$ cat config.mk
export PLATFORM = ihp-sg13g2
export DESIGN_NAME = div_unit
export DESIGN_NICKNAME = d
export VERILOG_FILES = /design/src/rtl/div_pkg.sv /design/src/rtl/div_step.sv /design/src/rtl/div_unit.sv
export SDC_FILE = /design/constraint.sdc
export NUM_CORES = 1
export LEC_CHECK = 0
export BUFFER_PORTS_ARGS = -buffer_cell sg13g2_buf_4
export CORE_MARGIN = 24
export CORE_UTILIZATION = 50
export CTS_CLUSTER_DIAMETER = 60
export DETAILED_ROUTE_END_ITERATION = 12
export PLACE_DENSITY = 0.68
export REMOVE_ABC_BUFFERS = 1
export SLEW_MARGIN = 5
export SYNTH_ARGS = -nofsm -noshare
export SYNTH_HDL_FRONTEND = slang
export SYNTH_SLANG_ARGS = --single-unit
$ cat constraint.sdc
create_clock -name clk -period 4 [get_ports clk]
set_input_delay 0 -clock clk [delete_from_list [all_inputs] [get_ports clk]]
set_output_delay 0 -clock clk [all_outputs]
set_load 0.03 [all_outputs]
$ cat src/rtl/div_pkg.sv
`default_nettype none
// ============================================================================
// Module      : div_pkg
// Description : Shared opcodes, state encoding and helpers for the divide unit.
// Revision    : 1.0 - initial release
// ============================================================================
package div_pkg;

    localparam logic [2:0] DIV_OP  = 3'b100;
    localparam logic [2:0] DIVU_OP = 3'b101;
    localparam logic [2:0] REM_OP  = 3'b110;
    localparam logic [2:0] REMU_OP = 3'b111;

    localparam int DIV_ITERS = 32;

    typedef enum logic [1:0] {
        IDLE = 2'd0,
        BUSY = 2'd1,
        DONE = 2'd2
    } div_state_t;

    // Two's-complement magnitude; 32'h80000000 maps to itself and is read as 2^31.
    function automatic logic [31:0] abs32(input logic [31:0] v);
        return v[31] ? (32'd0 - v) : v;
    endfunction

endpackage
`default_nettype wire

$ cat src/rtl/div_step.sv
`default_nettype none
// ============================================================================
// Module      : div_step
// Description : One combinational radix-2 restoring division iteration.
// Revision    : 1.0 - initial release
// ============================================================================
module div_step (
    input  logic [32:0] acc,
    input  logic [31:0] dvd,
    input  logic [31:0] divisor,
    output logic [32:0] acc_nxt,
    output logic [31:0] dvd_nxt,
    output logic        q_bit
);

    logic [32:0] w_shift;
    logic [32:0] w_diff;
    logic        w_ge;

    always_comb begin
        w_shift = {acc[31:0], dvd[31]};
        w_diff  = w_shift - {1'b0, divisor};
        // A set acc[32] already means the shifted value exceeds any 32-bit divisor.
        w_ge    = acc[32] | (w_shift >= {1'b0, divisor});
        q_bit   = w_ge;
        acc_nxt = w_ge ? w_diff : w_shift;
        dvd_nxt = {dvd[30:0], w_ge};
    end

endmodule
`default_nettype wire

$ cat src/rtl/div_unit.sv
`default_nettype none
// ============================================================================
// Module      : div_unit
// Description : Sequential 32-bit DIV/DIVU/REM/REMU unit, 33-cycle latency,
//               single-cycle resolution of divide-by-zero and signed overflow.
// Revision    : 1.0 - initial release
// ============================================================================
module div_unit
    import div_pkg::*;
(
    input  logic        clk,
    input  logic        rst,
    input  logic        flush,
    input  logic        req_valid,
    output logic        req_ready,
    input  logic [2:0]  funct3,
    input  logic [31:0] a,
    input  logic [31:0] b,
    output logic        resp_valid,
    output logic [31:0] result
);

    div_state_t  r_state;
    div_state_t  w_state_nxt;
    logic [4:0]  r_count;
    logic [32:0] r_acc;
    logic [31:0] r_dvd;
    logic [31:0] r_divisor;
    logic [31:0] r_result;
    logic        r_want_rem;
    logic        r_neg_q;
    logic        r_neg_r;

    logic        w_accept;
    logic        w_signed;
    logic        w_want_rem;
    logic        w_b_zero;
    logic        w_ovf;
    logic        w_special;
    logic [31:0] w_special_res;
    logic        w_last;
    logic [32:0] w_acc_nxt;
    logic [31:0] w_dvd_nxt;
    logic        w_q_bit;
    logic [31:0] w_q;
    logic [31:0] w_rem;
    logic [31:0] w_final;

    always_comb begin
        w_accept   = req_valid && (r_state == IDLE) && !flush;
        w_signed   = !funct3[0];
        w_want_rem = funct3[1];
        w_b_zero   = (b == 32'd0);
        w_ovf      = w_signed && (a == 32'h8000_0000) && (b == 32'hFFFF_FFFF);
        w_special  = w_b_zero || w_ovf;
        if (w_b_zero) begin
            w_special_res = w_want_rem ? a : 32'hFFFF_FFFF;
        end else begin
            w_special_res = w_want_rem ? 32'd0 : 32'h8000_0000;
        end
        w_last = (r_count == 5'(DIV_ITERS - 1));
    end

    div_step u_step (
        .acc     (r_acc),
        .dvd     (r_dvd),
        .divisor (r_divisor),
        .acc_nxt (w_acc_nxt),
        .dvd_nxt (w_dvd_nxt),
        .q_bit   (w_q_bit)
    );

    // Final iteration's values are fixed up directly from the step outputs.
    always_comb begin
        w_q     = {w_dvd_nxt[31:1], w_q_bit};
        w_rem   = w_acc_nxt[31:0];
        if (r_want_rem) begin
            w_final = r_neg_r ? (32'd0 - w_rem) : w_rem;
        end else begin
            w_final = r_neg_q ? (32'd0 - w_q) : w_q;
        end
    end

    always_ff @(posedge clk) begin
        if (rst) begin
            r_state <= IDLE;
        end else begin
            r_state <= w_state_nxt;
        end
    end

    always_comb begin
        w_state_nxt = r_state;
        if (flush) begin
            w_state_nxt = IDLE;
        end else begin
            case (r_state)
                IDLE: begin
                    if (req_valid) begin
                        w_state_nxt = w_special ? DONE : BUSY;
                    end
                end
                BUSY: begin
                    if (w_last) begin
                        w_state_nxt = DONE;
                    end
                end
                DONE:    w_state_nxt = IDLE;
                default: w_state_nxt = IDLE;
            endcase
        end
    end

    always_ff @(posedge clk) begin
        if (rst) begin
            r_count    <= 5'd0;
            r_acc      <= 33'd0;
            r_dvd      <= 32'd0;
            r_divisor  <= 32'd0;
            r_result   <= 32'd0;
            r_want_rem <= 1'b0;
            r_neg_q    <= 1'b0;
            r_neg_r    <= 1'b0;
        end else if (w_accept) begin
            r_count    <= 5'd0;
            r_acc      <= 33'd0;
            r_dvd      <= w_signed ? abs32(a) : a;
            r_divisor  <= w_signed ? abs32(b) : b;
            r_want_rem <= w_want_rem;
            r_neg_q    <= w_signed && (a[31] ^ b[31]);
            r_neg_r    <= w_signed && a[31];
            if (w_special) begin
                r_result <= w_special_res;
            end
        end else if ((r_state == BUSY) && !flush) begin
            r_acc   <= w_acc_nxt;
            r_dvd   <= w_dvd_nxt;
            r_count <= r_count + 5'd1;
            if (w_last) begin
                r_result <= w_final;
            end
        end
    end

    assign req_ready  = (r_state == IDLE);
    assign resp_valid = (r_state == DONE) && !flush && !rst;
    assign result     = r_result;

endmodule
`default_nettype wire

==> flow_summary_export.csv, run 1 <==
group,metric,value,unit
detailed_routing,metal2Wirelength,32000,um
synth,netlist_instances,2045,
floorplanning,coreArea,49300,um^2
run,maxCapViolations,0,
finish,num_antenna_cells,0,
pwr,p_leak,1410,nW
synth,synth.avg_cell_area,12.3,um^2
synth,synth_area,25200,um^2
detailed_routing,num_vias,14572,
timing,setup_viol,0,
detailed_routing,dr_wl_metal4,2900,um
floorplanning,start_util,0.513,
floorplanning,die_h,273,um
finish,area_growth,15.6,%
synth,synth-simple-area-share,0.335,
timing,tns,0,ns
floorplanning,well_tap_count,0,
placement,port_buffers,103,
finish,nNetsFinal,2363,
worst_setup_path,end_kind,"flop",
pwr,p_per_area,163,nW/um^2
status,status,"finished with violations",
timing,rsz0062_at_grt,"false",
timing,finalCritPeriodShare,0.896,
clock_tree,cts_sinks,139,
global_routing,grt_pass1_wl,94800,um
clock_tree,cts_setup_buffers,0,
timing,fin_worst_skew,0.0141,ns
detailed_routing,first_pass_iters,4,
placement,dp_slack,0.456,ns
placement,gp_congestion,0.543,
timing,fin_ws,0.417,ns
timing,finalHoldViolCount,0,
timing,worst_pin_slew,0.469,ns
detailed_routing,viasPerCell,6.33,
global_routing,grt_pass1_vias,14290,
worst_setup_path,criticalPathCategory,"reg2reg",
clock_tree,root_buffer,"buf_8",
floorplanning,fp-row-count,58,
min_path,min_path_type,"in2reg",
detailed_routing,wl,61700,um
worst_setup_path,cp.required,4.25,ns
clock_tree,cts-resized-gates,0,
detailed_routing,drc_errors,0,
detailed_routing,drt-wirelength-per-cell,26.8,um
synth,yosysWarnings,1,
global_routing,antenna_found_initial,0,
global_routing,grt_max_degree,17,
timing,whs,0.0520,ns
finish,postLayoutCoreUtil,0.593,
clock_tree,htreeDepth,5,
synth,synthMuxAreaShare,0.00719,
timing,fmax,279,MHz
placement,hpwl,48700,um
synth,synth_comb_area_leader,"simple AND/OR/NAND/NOR gates",
floorplanning,ioPinCount,105,
timing,slew_headroom,0.813,
status,violations,"max-fanout violations",
clock_tree,numCtsBuffers,49,
timing,maxSlewViolCount,0,
global_routing,track_usage,0.108,
worst_setup_path,cp_max_fo,8,
synth,ys_types,41,
worst_setup_path,cp-start-kind,"flop",
timing,fin_crit,3.58,ns
global_routing,grt_overflow_total,0,
detailed_routing,drt_iter0_markers,794,
synth,yosysSeqAreaShare,0.270,
worst_setup_path,arrival,3.83,ns
clock_tree,cts_tree,"done",
synth,ys_ff_latch,139,
synth,synth_xor_area_frac,0.0903,
floorplanning,die_w,273,um
synth,synth_compound_area_frac,0.177,
detailed_routing,wl_metal3,26900,um
clock_tree,hold_buffers,85,
pwr,vdd_drop_max,4570,uV
floorplanning,fp.dieArea,74400,um^2
clock_tree,worstSkewPairLatency,0.38,ns
clock_tree,clk_path_buf_depth,3,
clock_tree,clkTransAtPathRegs,0.03,ns
detailed_routing,ant_nets,0,
timing,drv_fanout,1,
synth,synth_flop_cell,"dfrbpq_1",
finish,drive_gt1_frac,0.0808,
-- routing by layer --
layer | vias to the layer above | global-route usage | share of wire
Metal1 | 7401 | - | -
Metal2 | 6726 | 0.271 | 0.52
Metal3 | 443 | 0.169 | 0.44
Metal4 | 2 | 0.00134 | 0.047
Metal5 | - | 0 | 0.00018
-- sequential cells by signal (all words and copies together) (netlist names) --
register	flops
r_acc	33
r_neg_r	1
r_divisor	32
r_dvd	32
r_count	5
result	32
r_state	2
r_want_rem	1
r_neg_q	1
-- stage by stage --
step | cells | power, mW | instance area (um^2)
finish | 2301 | 4.75 | 29200
global route | 2301 | 4.93 | 29200
CTS | 2301 | 4.73 | 29200
detailed placement | 2156 | 2.93 | 26200
global placement | 2156 | 2.90 | 26200
floorplan | 1891 | 2.62 | 23600
-- cell families (layout without fill, tap and decap cells) --
group                     count (synthesis)  in the layout
xor gates and xnor gates                157            157
muxes                                    10             10
buffers and inverters                   354            472
other                                     1            139
DFF                                     139            139
AOI/OAI and AO/OA                       441            441
and+or+nand+nor                         943            943
-- cell usage in the layout, fill, tap and decap left out, types with 67 or more instances in the layout --
master         count
nor2_1           264
a21oi_1          161
nand2_1          160
buf_1            158
o21ai_1          155
dfrbpq_1         139
tiehi            139
xnor2_1          104
buf_4            104
nor3_1           103
dlygate4sd3_1     85
inv_1             71
nand3_1           67
-- synth_stat cells (all sizes together), types with 13 or more instances --
cell type / count / area, um^2
inv: 62 / 341
nor3: 105 / 967
a22oi: 45 / 488
o21ai: 155 / 1410
and3: 13 / 165
nand4: 47 / 512
nor2: 266 / 1940
nand2: 161 / 1170
dfrbpq: 139 / 6810
nand3: 67 / 608
and4: 18 / 261
or2: 29 / 263
a21oi: 165 / 1520
nand2b: 40 / 368
and2: 39 / 354
xnor2: 104 / 1510
nor4: 58 / 784
buf: 292 / 2690
nor2b: 60 / 552
a221oi: 48 / 697
xor2: 53 / 769
a21o: 28 / 357
or3: 20 / 254
-- layout make-up --
| cell class | instances | area (um^2) |
|---|---|---|
| timing repair buffer | 350 | 4070 |
| multi-input combinational | 1551 | 15400 |
| fill | 2786 | 20100 |
| clock buffer | 49 | 1500 |
| tie | 139 | 1010 |
| clock inverter | 11 | 59.9 |
| sequential | 139 | 6810 |
| inverter | 62 | 341 |
-- worst max-delay path, cell delays in order, from the launching register on --
cell	delay [ns]
dfrbpq_1	0.27
nor2b_2	0.21
a221oi_1	0.15
o21ai_1	0.24
a21o_1	0.23
a21oi_2	0.16
o21ai_1	0.19
nand3_1	0.29
buf_4	0.18
mux2_1	0.16
or3_1	0.16
nor4_2	0.29
and4_1	0.31
buf_1	0.19
and4_1	0.21
a221oi_1	0.09
o21ai_1	0.12
-- where the power goes --
| part | internal, mW | switching (mW) |
|---|---|---|
| Clock | 1.19 | 0.562 |
| Sequential | 1.94 | 0.0443 |
| Combinational | 0.401 | 0.605 |
| Total | 3.54 | 1.21 |
-- final timing paths --
check,startpoint,depth (start not counted),slack (ns),end
max,r_divisor[0],16,0.42,result[31]
min reg2reg,r_acc[32],2,0.30,r_acc[32]
max reg2reg,r_divisor[0],16,0.42,result[31]
min,flush,4,0.05,r_dvd[31]
No activity file was read; power rests on OpenSTA's default activity.
==> run 2, diff against run 1 <==
--- a/config.mk
+++ b/config.mk
@@ -5,7 +5,7 @@
 export SDC_FILE = /design/constraint.sdc
 export NUM_CORES = 1
 export LEC_CHECK = 0
-export BUFFER_PORTS_ARGS = -buffer_cell sg13g2_buf_4
+export BUFFER_PORTS_ARGS = -buffer_cell sg13g2_buf_2
 export CORE_MARGIN = 24
 export CORE_UTILIZATION = 50
 export CTS_CLUSTER_DIAMETER = 60
==> run 2 against run 1 <==
Net effect: largest cell class unchanged; first-iteration DRC count increased by 38%; setup slack got worse by 0.048 ns; sequential cell count unchanged; the flow still finishes with violations (max-fanout violations); critical endpoint unchanged; sequential share of layout area increased by 0.49 points; register-to-register slack got worse by 0.05 ns; combinational power about the same; final cell count increased by 0.13%; wire length about the same; clock skew decreased by 0.0057 ns; maximum frequency decreased by 1.3%.
==> flow_summary_export.csv, run 2 (synthesized netlist as in run 1, its figures left out) <==
group,metric,value,unit
placement,hpwl,48700,um
clock_tree,clkTransAtPathRegs,0.03,ns
global_routing,grt_pass1_vias,14389,
worst_setup_path,cp-start-kind,"flop",
timing,slew_headroom,0.809,
finish,postLayoutCoreUtil,0.581,
finish,largest_reg_flops,33,
placement,placed_cells,2165,
clock_tree,htreeDepth,5,
floorplanning,die_w,273,um
detailed_routing,num_vias,14913,
clock_tree,cts_sinks,139,
timing,whs,0.0429,ns
pwr,vdd_drop_max,5350,uV
min_path,min_path_type,"in2reg",
floorplanning,ioPinCount,105,
placement,port_buffers,103,
timing,fin_crit,3.63,ns
timing,rsz0062_at_grt,"false",
global_routing,antenna_found_initial,0,
global_routing,track_usage,0.108,
finish,fin_cells,2304,
finish,layout_common_cells,"nor2_1, buf_1, a21oi_1",
finish,n_fill_cell,2853,
detailed_routing,wl_metal3,26900,um
finish,multi_input_area,15400,um^2
floorplanning,fp.dieArea,74400,um^2
floorplanning,well_tap_count,0,
clock_tree,numCtsBuffers,49,
floorplanning,fp-row-count,58,
detailed_routing,first_pass_iters,5,
run,maxCapViolations,0,
floorplanning,start_util,0.513,
global_routing,grt_overflow_total,0,
pwr,p_per_area,165,nW/um^2
timing,maxSlewViolCount,0,
detailed_routing,top_layer,"Metal5",
clock_tree,worstSkewPairLatency,0.37,ns
worst_setup_path,arrival,3.87,ns
finish,regMostFlops,"r_acc",
timing,finalCritPeriodShare,0.908,
timing,fin_worst_skew,0.00846,ns
placement,gp_congestion,0.555,
pwr,p_leak,1420,nW
finish,drive_gt1_frac,0.0803,
detailed_routing,metal2Wirelength,31700,um
detailed_routing,wl,61700,um
clock_tree,cts_tree,"done",
clock_tree,clk_path_buf_depth,3,
worst_setup_path,cp_max_fo,8,
timing,setup_viol,0,
global_routing,grt_pass1_wl,95100,um
worst_setup_path,end_kind,"flop",
timing,finalHoldViolCount,0,
detailed_routing,dr_wl_metal4,2990,um
clock_tree,cts_setup_buffers,0,
detailed_routing,drt_iter0_markers,1095,
worst_setup_path,cp.required,4.24,ns
floorplanning,die_h,273,um
finish,mostFrequentLayoutCell,"nor2_1",
detailed_routing,drt-wirelength-per-cell,26.8,um
detailed_routing,ant_nets,0,
status,violations,"max-fanout violations",
finish,regArea,6810,um^2
finish,num_antenna_cells,0,
clock_tree,root_buffer,"buf_8",
timing,fmax,275,MHz
floorplanning,coreArea,49300,um^2
timing,drv_fanout,1,
finish,nNetsFinal,2366,
detailed_routing,drc_errors,0,
global_routing,grt_max_degree,17,
timing,tns,0,ns
detailed_routing,viasPerCell,6.47,
worst_setup_path,criticalPathCategory,"reg2reg",
timing,worst_pin_slew,0.480,ns
status,status,"finished with violations",
finish,area_growth,13.3,%
run 2: cell types whose count changed in the layout (fill, tap and decap cells not counted), sizes merged:
cell and delta:
buf +9, dlygate4sd3 -6
run 2: path summary, 6_finish.rpt:
| check | cells past startpoint | from | slack, ns | end |
|---|---|---|---|---|
| worst max register to register | 17 | r_divisor[0] | 0.37 | result[31] |
| worst min-delay path | 4 | req_valid | 0.04 | r_dvd[31] |
| worst max-delay path | 17 | r_divisor[0] | 0.37 | result[31] |
| worst min register to register | 2 | r_acc[32] | 0.29 | r_acc[32] |
run 2: power breakdown:
part	internal, mW	total, mW	switching (mW)
logic	0.383	0.990	0.606
registers	1.94	1.99	0.0439
clock network	1.19	1.74	0.549
total	3.52	4.72	1.20
run 2: cell type report:
class / instances / area share
tie: 139 / 0.0353
inverter: 62 / 0.0119
clock buffer: 49 / 0.0526
clock inverter: 11 / 0.00209
multi-input combinational: 1551 / 0.538
sequential: 139 / 0.238
timing repair buffer: 353 / 0.122
run 2: repair_timing:
action / 4_1_cts / 5_1_grt
hold buffers: 79 / 0
hold endpoints to repair: 80 / 0
resized for setup: 0 / 0
run 2: worst max-delay path, cell delays in order (launching register included):
cell and delay, ns:
dfrbpq_1 0.24, nor2b_2 0.19, a221oi_1 0.15, o21ai_1 0.27
a21o_1 0.24, a21oi_2 0.17, o21ai_1 0.18, nand3_1 0.29
buf_4 0.18, buf_1 0.16, o21ai_1 0.07, a221oi_1 0.14
nor4_2 0.26, and4_1 0.30, buf_1 0.19, and4_1 0.22
a221oi_1 0.10, o21ai_1 0.12
run 2: routing by layer:
layer / track usage / vias to the layer above
Metal5: 0 / -
Metal3: 0.171 / 557
Metal4: 0.00181 / 9
Metal2: 0.269 / 6933
Metal1: - / 7414
run 2: per-stage QoR:
stage                     power, mW  setup WS [ns]  instance area, um^2
after global placement         2.90          0.595                25700
final                          4.72          0.369                28600
after floorplan                2.62         0.0472                23600
after detailed placement       2.92          0.460                25700
after CTS                      4.71          0.429                28600
after global routing           4.90         0.0715                28600
==> run 3, diff against run 2 <==
==> constraint.sdc (replaced) <==
create_clock -name clk -period 4 [get_ports clk]
set_input_delay 0.4 -clock clk [delete_from_list [all_inputs] [get_ports clk]]
set_output_delay 0.4 -clock clk [all_outputs]
set_load 0.03 [all_outputs]
==> run 3 against run 2 <==
Net effect: the run still ends with max-fanout violations unresolved; utilization shrank 2.6 points; critical path type unchanged; setup slack better by 0.039 ns; die area is the same; wire length down 3.5%; sequential share of layout area rose by 1.1 points; clock power barely moved; sequential cell count is the same; hold slack gained 0.22 ns; largest cell class unchanged.
==> flow_summary_export.csv, run 3 (synthesized netlist as in run 1, its figures left out) <==
group,metric,value,unit
placement,dpl_cell_area,25700,um^2
detailed_routing,drt_iter0_markers,908,
global_routing,antenna_found_initial,0,
pwr,finalPower,4.67,mW
timing,finalCritPeriodShare,0.898,
pwr,p_per_area,171,nW/um^2
timing,drv_fanout,1,
detailed_routing,num_vias,14374,
timing,slew_headroom,0.830,
timing,fin_crit,3.59,ns
run,maxCapViolations,0,
floorplanning,die_h,273,um
pwr,vdd_drop_max,4630,uV
clock_tree,cts-resized-gates,0,
detailed_routing,first_pass_iters,5,
floorplanning,die_w,273,um
min_path,min_path_type,"in2reg",
worst_setup_path,cp-start-kind,"flop",
worst_setup_path,end_kind,"flop",
timing,whs,0.260,ns
worst_setup_path,crit_chain,"nor2b_2 -> a221oi_1 -> o21ai_1 -> a21o_1 -> a21oi_2 -> o21ai_1 -> nand3_1 -> buf_8 -> buf_1 -> nand3_1 -> a22oi_1 -> nor4_2 -> buf_1 -> buf_1 -> nand3_1 -> and3_1 -> nor4_1 -> a21oi_1",
clock_tree,numCtsBuffers,49,
pwr,p_leak,1480,nW
status,status,"finished with violations",
timing,fin_ws,0.408,ns
worst_setup_path,reg2reg_depth,18,
clock_tree,cts_tree,"done",
clock_tree,clk_path_buf_depth,3,
placement,hpwl,48300,um
detailed_routing,dr_wl_metal4,2900,um
finish,nNetsFinal,2289,
worst_setup_path,r2r-start,"r_divisor[0]",
finish,num_antenna_cells,0,
worst_setup_path,cp_max_fo,8,
finish,regMostFlops,"r_acc",
floorplanning,ioPinCount,105,
clock_tree,cts_setup_buffers,0,
clock_tree,root_buffer,"buf_8",
timing,tns,0,ns
clock_tree,htreeDepth,5,
min_path,worstHoldEndpoint,"r_state[0]",
floorplanning,fp-row-count,58,
worst_setup_path,crit_buf_inv,4,
worst_setup_path,crit_family,"simple AND/OR/NAND/NOR gates",
finish,layout_common_cells,"nor2_1, buf_1, a21oi_1",
timing,setup_viol,0,
global_routing,grt_overflow_total,0,
global_routing,grt_max_degree,17,
finish,drive_gt1_frac,0.0844,
worst_setup_path,cp.required,4.25,ns
worst_setup_path,slowest_delay,0.34,ns
floorplanning,well_tap_count,0,
finish,area_growth,8.28,%
global_routing,grt_pass1_wl,91600,um
worst_setup_path,rr_endpoint,"result[18]",
timing,maxSlewViolCount,0,
worst_setup_path,rrSetupSlack,0.41,ns
detailed_routing,drt-wirelength-per-cell,26.7,um
min_path,hold_start,"rst",
worst_setup_path,crit_slowest_cell,"nand3_1",
clock_tree,worstSkewPairLatency,0.38,ns
floorplanning,coreArea,49300,um^2
timing,fin_worst_skew,0.0106,ns
timing,worst_pin_slew,0.427,ns
detailed_routing,wl,59500,um
clock_tree,clkTransAtPathRegs,0.03,ns
detailed_routing,metal2Wirelength,30300,um
timing,finalHoldViolCount,0,
detailed_routing,wl_metal3,26300,um
floorplanning,fp.dieArea,74400,um^2
status,violations,"max-fanout violations",
placement,port_buffers,103,
detailed_routing,drc_errors,0,
finish,largest_reg_flops,33,
worst_setup_path,arrival,3.84,ns
detailed_routing,top_layer,"Metal5",
timing,rsz0062_at_grt,"false",
finish,mostFrequentLayoutCell,"nor2_1",
finish,final_area,27300,um^2
timing,fmax,278,MHz
clock_tree,cts_sinks,139,
global_routing,grt_pass1_vias,13826,
placement,gp_congestion,0.561,
detailed_routing,ant_nets,0,
detailed_routing,viasPerCell,6.45,
min_path,hold_path_depth,2,
floorplanning,start_util,0.513,
worst_setup_path,criticalPathCategory,"reg2reg",
global_routing,track_usage,0.104,
placement,dp_slack,0.405,ns
clock_tree,hold_buffers,0,
[run 3: metal layers]
| metal | vias to the layer above | track usage |
|---|---|---|
| Metal1 | 7252 | - |
| Metal3 | 482 | 0.165 |
| Metal5 | - | 0 |
| Metal4 | 4 | 0.00152 |
| Metal2 | 6636 | 0.258 |
[run 3: final cells by class]
type	count	area, um^2
clock buffers	49	1500
clock inverters	11	59.9
fillers	2880	21900
inverters	62	341
multi-input cells	1551	15400
flip-flops and latches	139	6810
tie cells	139	1010
repair buffers	276	2220
[run 3: worst max-delay path by stage]
stage,start,endpoint,slack [ns],depth (start not counted)
floorplan,r_divisor[0],result[24],0.05,14
global placement,r_divisor[0],result[29],0.51,16
detailed placement,r_divisor[0],result[29],0.41,16
CTS,r_divisor[0],result[29],0.40,16
global route,r_divisor[0],result[15],0.14,18
finish,r_divisor[0],result[18],0.41,18
[run 3: power breakdown]
| group | internal (mW) | total [mW] | switching (mW) |
|---|---|---|---|
| Combinational | 0.344 | 0.944 | 0.600 |
| Clock | 1.19 | 1.74 | 0.543 |
| Sequential | 1.94 | 1.99 | 0.0445 |
| Total | 3.48 | 4.67 | 1.19 |
[run 3: stage by stage]
step                      cells   util
after detailed placement   2163  0.523
after CTS                  2223  0.554
after floorplan            1891      -
after global placement     2163  0.523
final                      2227  0.555
after global routing       2227  0.555
